<file path="src/rtl/sram_port_arbiter.sv">
// ---------------------------------------------------------------------------
// sram_port_arbiter
//
// Shares one single-port synchronous SRAM (1-cycle read latency) between two
// requesters. M0 is the core data port and M1 is a secondary master (loader,
// debug or DMA). At most one request is granted per cycle. The grant is
// combinational, so the winner's fields go straight to the SRAM in the same
// cycle. The response is steered back to its originator one cycle later.
//
// Arbitration modes (compile-time macro ARB_ROUND_ROBIN_EN):
//   undefined : fixed priority M0 > M1. A hold counter forces one M1 grant
//               after MAX_HOLD consecutive M0 grants taken while M1 waited.
//   defined   : round robin. A conflict goes to the requester that was not
//               granted last. MAX_HOLD is ignored.
//
// Ports
//   clk_i          clock, all state on the rising edge
//   rst_i          asynchronous reset, active-high
//   mN_req_i       request valid; held with fields stable until granted
//   mN_we_i        1 = write, 0 = read
//   mN_addr_i      byte address, passed through unmodified
//   mN_wdata_i     write data
//   mN_gnt_o       request accepted this cycle (combinational)
//   mN_rvalid_o    response strobe, one cycle after the grant
//   mN_rdata_o     read data, valid with mN_rvalid_o for reads
//   sram_req_o     SRAM access this cycle
//   sram_we_o      SRAM write enable
//   sram_addr_o    SRAM address
//   sram_wdata_o   SRAM write data
//   sram_rdata_i   SRAM read data, valid the cycle after a read access
// ---------------------------------------------------------------------------
module sram_port_arbiter #(
    parameter int ADDR_W   = 32,
    parameter int DATA_W   = 32,
    parameter int MAX_HOLD = 8
) (
    input  logic              clk_i,
    input  logic              rst_i,

    input  logic              m0_req_i,
    input  logic              m0_we_i,
    input  logic [ADDR_W-1:0] m0_addr_i,
    input  logic [DATA_W-1:0] m0_wdata_i,
    output logic              m0_gnt_o,
    output logic              m0_rvalid_o,
    output logic [DATA_W-1:0] m0_rdata_o,

    input  logic              m1_req_i,
    input  logic              m1_we_i,
    input  logic [ADDR_W-1:0] m1_addr_i,
    input  logic [DATA_W-1:0] m1_wdata_i,
    output logic              m1_gnt_o,
    output logic              m1_rvalid_o,
    output logic [DATA_W-1:0] m1_rdata_o,

    output logic              sram_req_o,
    output logic              sram_we_o,
    output logic [ADDR_W-1:0] sram_addr_o,
    output logic [DATA_W-1:0] sram_wdata_o,
    input  logic [DATA_W-1:0] sram_rdata_i
);

    logic grant0;
    logic grant1;

`ifdef ARB_ROUND_ROBIN_EN
    // -----------------------------------------------------------------------
    // Round robin: rr_q holds the id of the requester granted last. It resets
    // to M1 so that M0 wins the first tie.
    // -----------------------------------------------------------------------
    logic rr_q;
    logic rr_d;

    always_comb begin
        // NOTE: every output of a combinational block gets a default first, so
        // no path through the block leaves it unassigned and infers a latch.
        grant0 = 1'b0;
        grant1 = 1'b0;
        if (m0_req_i && m1_req_i) begin
            grant0 = rr_q;
            grant1 = !rr_q;
        end else begin
            grant0 = m0_req_i;
            grant1 = m1_req_i;
        end
        // No grant may be issued while reset is asserted.
        if (rst_i) begin
            grant0 = 1'b0;
            grant1 = 1'b0;
        end
    end

    always_comb begin
        rr_d = rr_q;
        if (grant1) begin
            rr_d = 1'b1;
        end else if (grant0) begin
            rr_d = 1'b0;
        end
    end

    always_ff @(posedge clk_i or posedge rst_i) begin
        if (rst_i) begin
            rr_q <= 1'b1;
        end else begin
            rr_q <= rr_d;
        end
    end
`else
    // -----------------------------------------------------------------------
    // Fixed priority with starvation guard. cnt_q counts consecutive M0 grants
    // taken while M1 waited. The M0 grant that brings it to MAX_HOLD moves the
    // FSM to S_STARVE, where M1 gets the next cycle unconditionally.
    // -----------------------------------------------------------------------
    localparam int CNT_W = (MAX_HOLD > 1) ? $clog2(MAX_HOLD) : 1;
    localparam logic [CNT_W-1:0] CNT_LAST = CNT_W'(MAX_HOLD - 1);

    localparam logic [0:0] S_NORMAL = 1'b0;
    localparam logic [0:0] S_STARVE = 1'b1;

    logic [0:0]       state_q;
    logic [0:0]       state_d;
    logic [CNT_W-1:0] cnt_q;
    logic [CNT_W-1:0] cnt_d;

    always_comb begin
        // NOTE: every output of a combinational block gets a default first, so
        // no path through the block leaves it unassigned and infers a latch.
        grant0  = 1'b0;
        grant1  = 1'b0;
        state_d = state_q;
        cnt_d   = cnt_q;

        if ((state_q == S_STARVE) && m1_req_i) begin
            grant1  = 1'b1;
            state_d = S_NORMAL;
            cnt_d   = '0;
        end else begin
            // S_NORMAL, or S_STARVE after M1 illegally withdrew its request:
            // plain fixed priority, and the FSM settles back in S_NORMAL.
            grant0  = m0_req_i;
            grant1  = m1_req_i && !m0_req_i;
            state_d = S_NORMAL;
            if (grant0 && m1_req_i) begin
                if (cnt_q == CNT_LAST) begin
                    state_d = S_STARVE;
                    cnt_d   = '0;
                end else begin
                    cnt_d = cnt_q + CNT_W'(1);
                end
            end else begin
                cnt_d = '0;
            end
        end

        // No grant may be issued while reset is asserted.
        if (rst_i) begin
            grant0 = 1'b0;
            grant1 = 1'b0;
        end
    end

    always_ff @(posedge clk_i or posedge rst_i) begin
        if (rst_i) begin
            state_q <= S_NORMAL;
            cnt_q   <= '0;
        end else begin
            state_q <= state_d;
            cnt_q   <= cnt_d;
        end
    end
`endif

    // -----------------------------------------------------------------------
    // SRAM request steering: the winner's fields, or all zero when idle.
    // -----------------------------------------------------------------------
    always_comb begin
        sram_we_o    = 1'b0;
        sram_addr_o  = '0;
        sram_wdata_o = '0;
        if (grant0) begin
            sram_we_o    = m0_we_i;
            sram_addr_o  = m0_addr_i;
            sram_wdata_o = m0_wdata_i;
        end else if (grant1) begin
            sram_we_o    = m1_we_i;
            sram_addr_o  = m1_addr_i;
            sram_wdata_o = m1_wdata_i;
        end
    end

    assign sram_req_o = grant0 | grant1;
    assign m0_gnt_o   = grant0;
    assign m1_gnt_o   = grant1;

    // -----------------------------------------------------------------------
    // Response tracking: one outstanding slot, because the SRAM returns data
    // exactly one cycle after the access. A new grant may overlap the previous
    // response. Reset clears the slot, so an in-flight response is dropped.
    // -----------------------------------------------------------------------
    logic rvalid_q;
    logic owner_q;

    always_ff @(posedge clk_i or posedge rst_i) begin
        // NOTE: sequential state uses non-blocking assignments, so every
        // register samples pre-edge values regardless of statement order.
        if (rst_i) begin
            rvalid_q <= 1'b0;
            owner_q  <= 1'b0;
        end else begin
            rvalid_q <= grant0 | grant1;
            owner_q  <= grant1;
        end
    end

    logic [DATA_W-1:0] rdata_mux;
    assign rdata_mux = rvalid_q ? sram_rdata_i : '0;

    assign m0_rvalid_o = rvalid_q && !owner_q;
    assign m1_rvalid_o = rvalid_q && owner_q;
    // Both requesters see the SRAM data; only the owner's rvalid qualifies it.
    assign m0_rdata_o  = rdata_mux;
    assign m1_rdata_o  = rdata_mux;

`ifndef SYNTHESIS
    a_gnt_onehot0: assert property (@(posedge clk_i) disable iff (rst_i)
        !(m0_gnt_o && m1_gnt_o));
    a_m0_gnt_req: assert property (@(posedge clk_i) disable iff (rst_i)
        m0_gnt_o |-> m0_req_i);
    a_m1_gnt_req: assert property (@(posedge clk_i) disable iff (rst_i)
        m1_gnt_o |-> m1_req_i);
    a_m0_hold: assert property (@(posedge clk_i) disable iff (rst_i)
        (m0_req_i && !m0_gnt_o) |=>
        (m0_req_i && $stable({m0_we_i, m0_addr_i, m0_wdata_i})));
    a_m1_hold: assert property (@(posedge clk_i) disable iff (rst_i)
        (m1_req_i && !m1_gnt_o) |=>
        (m1_req_i && $stable({m1_we_i, m1_addr_i, m1_wdata_i})));
`endif

endmodule

</file>
<file path="config.mk">
export PLATFORM = asap7
export DESIGN_NAME = sram_port_arbiter
export DESIGN_NICKNAME = d
export VERILOG_FILES = /design/src/rtl/sram_port_arbiter.sv
export SDC_FILE = /design/constraint.sdc
export NUM_CORES = 1
export LEC_CHECK = 0
export BUFFER_PORTS_ARGS = -buffer_cell BUFx2_ASAP7_75t_R
export CORE_ASPECT_RATIO = 0.5
export CORE_MARGIN = 1
export CORE_UTILIZATION = 29
export CORNER = TC
export DETAILED_ROUTE_END_ITERATION = 10
export GPL_ROUTABILITY_DRIVEN = 0
export PLACE_DENSITY = 0.79
export SYNTH_ARGS = -nofsm -noshare
export SYNTH_HDL_FRONTEND = slang
export SYNTH_SLANG_ARGS = --single-unit
</file>
<file path="constraint.sdc">
# times in ps, capacitances in fF
create_clock -name clk_i -period 249 [get_ports clk_i]
set_input_delay 62.25 -clock clk_i [delete_from_list [all_inputs] [get_ports clk_i]]
set_output_delay 62.25 -clock clk_i [all_outputs]
set_load 5 [all_outputs]
</file>
==> results.yml <==
run_status:
  status: "finished with violations"
  violations: "setup timing"
synth:
  synth_top_area_share: 0.346
  syn_inst: 252
  synth-warning-count: 1
  yosys.area.top_type: "AND2x2"
  synth_area_leaders: "AND2x2, AO32x1, BUFx2"
  synth.yosys.seq_area_share: 0.0891
  avgSynthCellArea_um2: 0.101
  synth_seq_cells: 6
  syn-cell-area_um2: 25.5
  synthArstFlopShare: 1.00
  synthFlopType: "DFFASRHQNx1"
  synth.distinct_cells: 18
routing:
  first_iter_violations: 97
  routed_wl_um: 1370
  routed-via-count: 3948
  viasPerCell: 6.88
  drt_first_pass_iters: 4
  drc: 0
  ant_nets: 0
  wire_per_inst_um: 2.39
timing:
  finalSetupViolations: 132
  max_freq_mhz: 3200
  setup_slack_ps: -63.1
  drv_slew: 0
  slew_headroom: 0.820
  hold_viol_final: 0
  rsz0062_at_grt: "yes"
  tightest_slew_ps: 57.6
  post-route-min-period_ps: 312
  period_share: 1.25
  fin_skew_ps: 0.968
final_layout:
  multiInputGateArea_um2: 20.6
  syn_to_final_growth_pct: 132
  nNetsFinal: 694
  ff_latch_area_um2: 2.27
  fin_util: 0.692
  n_fill_cell: 429
  insertedDiodeCount: 0
  drive_above_1_share: 0.935
placed_design:
  place_worst_setup_slack_ps: -35.5
  dpl.hpwl_um: 978
  port_buffers: 299
power_and_ir_drop:
  leakage_nw: 73.9
  pwr_density_cell_mw_per_mm2: 5990
  pwr-share-clk: 0.088
  seqPwrFrac: 0.056
  p_sw_w: 0.000148
  pwr-share-comb: 0.856
  internal_power_w: 0.000208
  swShare: 0.415
  ir_worst_vdd_v: 0.00168
setup_path:
  slowest_delay_ps: 68
  path_class: "reg -> out"
  end_kind: "output port"
  crit_buf_inv: 2
  path_delay_family: "compound AO/OA/AOI/OAI gates"
  critPathSlowestCell: "DFFASRHQNx1"
  critPathMaxFanout: 25
  start_kind: "flip-flop"
  cp.required_ps: 187
  crit_path_frequent_cell: "BUFx6f"
  cp_cell_sequence: "OA21x2, BUFx6f, AO32x2, BUFx6f"
  worst_ep_arrival_time_ps: 250
global_routing:
  grt_first_pass_wirelength_um: 2010
  grt_remaining_overflow: 0
  grt_use_total: 0.119
  grt_pass1_vias: 3949
  grt_start_max_net_pins: 62
die:
  dieWidth_um: 15.3
  start_util: 0.298
  ios: 300
  rows: 24
  dieHeight_um: 8.63
  die_area_um2: 132
  coreArea_um2: 85.7
clock_tree:
  ctsRootBufferMaster: "BUFx4"
  tritoncts: "done"
  clock-sinks: 6
  clk_pin_slew_ps: 11
  cts_made_buffers: 3
  htreeDepth: 1
  clk_latency_ps: 45
  ctsLongestPathBuffers: 2
flow_run:
  maxCapViolCount: 0
hold_path:
  min_path_type: "in -> reg"
per-stage QoR:
step / total power, W / hold WS, ps / cell area, um2 / TNS [ps] / instances
floorplan: 0.000170 / 63.9 / 26.6 / -46.5 / 257
global placement: 0.000248 / 71.0 / 46.5 / -1988 / 558
detailed placement: 0.000250 / 71.4 / 46.5 / -2040 / 558
CTS: 0.000347 / 49.2 / 58.1 / -4912 / 571
global route: 0.000364 / 51.2 / 59.3 / -5784 / 574
finish: 0.000355 / 50.1 / 59.3 / -5151 / 574
cell usage in the layout (no fill, tap or decap):
cell,n
AND4x2,1
NAND2x1,1
AND2x2,66
BUFx12f,3
DFFASRHQNx1,6
INVx4,1
NOR2x2,1
AO32x1,15
BUFx2,165
OA21x2,2
INVx2,2
BUFx10,1
INVx1,1
AND2x4,35
BUFx4f,5
AND3x4,1
BUFx6f,121
XOR2x2,1
AND3x1,3
OR3x1,1
AO32x2,50
OAI21x1,1
BUFx4,5
BUFx3,32
TIEHIx1,6
power by group through the flow:
stage	registers (W)	clock network, W	logic [W]
final	0.0000200	0.0000313	0.000304
after global routing	0.0000200	0.0000324	0.000312
after CTS	0.0000199	0.0000314	0.000295
after detailed placement	0.0000202	0	0.000229
after global placement	0.0000201	0	0.000228
after floorplan	0.0000200	0	0.000150
worst register-to-register path, stage by stage (launching register included):
cell         delay (ps)
DFFASRHQNx1          68
NAND2x1              23
BUFx3                21
AND3x4               25
BUFx3                17
path summary, 6_finish.rpt:
path                                     from                  to  slack (ps)  cells after the start
max reg2reg                 state_q$_DFF_PP0_   owner_q$_DFF_PP0_          79                      4
min                                  m0_req_i  rvalid_q$_DFF_PP0_          50                      2
max in group asynchronous               rst_i   owner_q$_DFF_PP0_         155                      4
min reg2reg                cnt_q[2]$_DFF_PP0_  cnt_q[2]$_DFF_PP0_          72                      2
min in group asynchronous               rst_i   state_q$_DFF_PP0_          58                      4
max                         state_q$_DFF_PP0_     sram_addr_o[28]         -63                      4
timing repair:
action | in CTS | in global routing
hold buffers | 0 | 0
endpoints found under the hold margin | 0 | 0
setup buffers | 3 | 2
gates cloned | 7 | 1
resized for setup | 383 | 32
setup endpoints to repair | 133 | 133
pin swaps | 32 | 5
kinds of logic after synthesis:
family	after synthesis	share of synthesized area
simple gates	109	0.375
xor+xnor	1	0.00628
buf+inv	67	0.218
flops	6	0.0891
compound gates	68	0.311
other cells	1	0.00171
metal layers:
layer / GRT usage / vias up / wire (um)
M1: - / 1435 / -
M2: 0.187 / 1868 / 353
M3: 0.248 / 409 / 643
M4: 0.0501 / 232 / 166
M5: 0.101 / 4 / 209
M6: 0 / 0 / 0
M7: 0 / - / 0
synthesized netlist by cell type (2+ instances only):
master	count
INVx1	3
AO32x1	63
BUFx6f	10
DFFASRHQNx1	6
AO32x2	2
AND2x2	101
OA21x2	2
AND3x1	4
BUFx2	50
BUFx3	3
registers in the layout, indices dropped and copies added, names as in the netlist:
| name | count |
|---|---|
| owner_q | 1 |
| rvalid_q | 1 |
| cnt_q | 3 |
| state_q | 1 |
area by class of cell:
cell class,instances,area share
repair buffers,329,0.577
multi-input cells,178,0.347
flip-flops and latches,6,0.0383
well taps,48,0.0236
clock buffers,3,0.00516
tie cells,6,0.00442
inverters,4,0.00418
(Power assumes the default switching activity.)
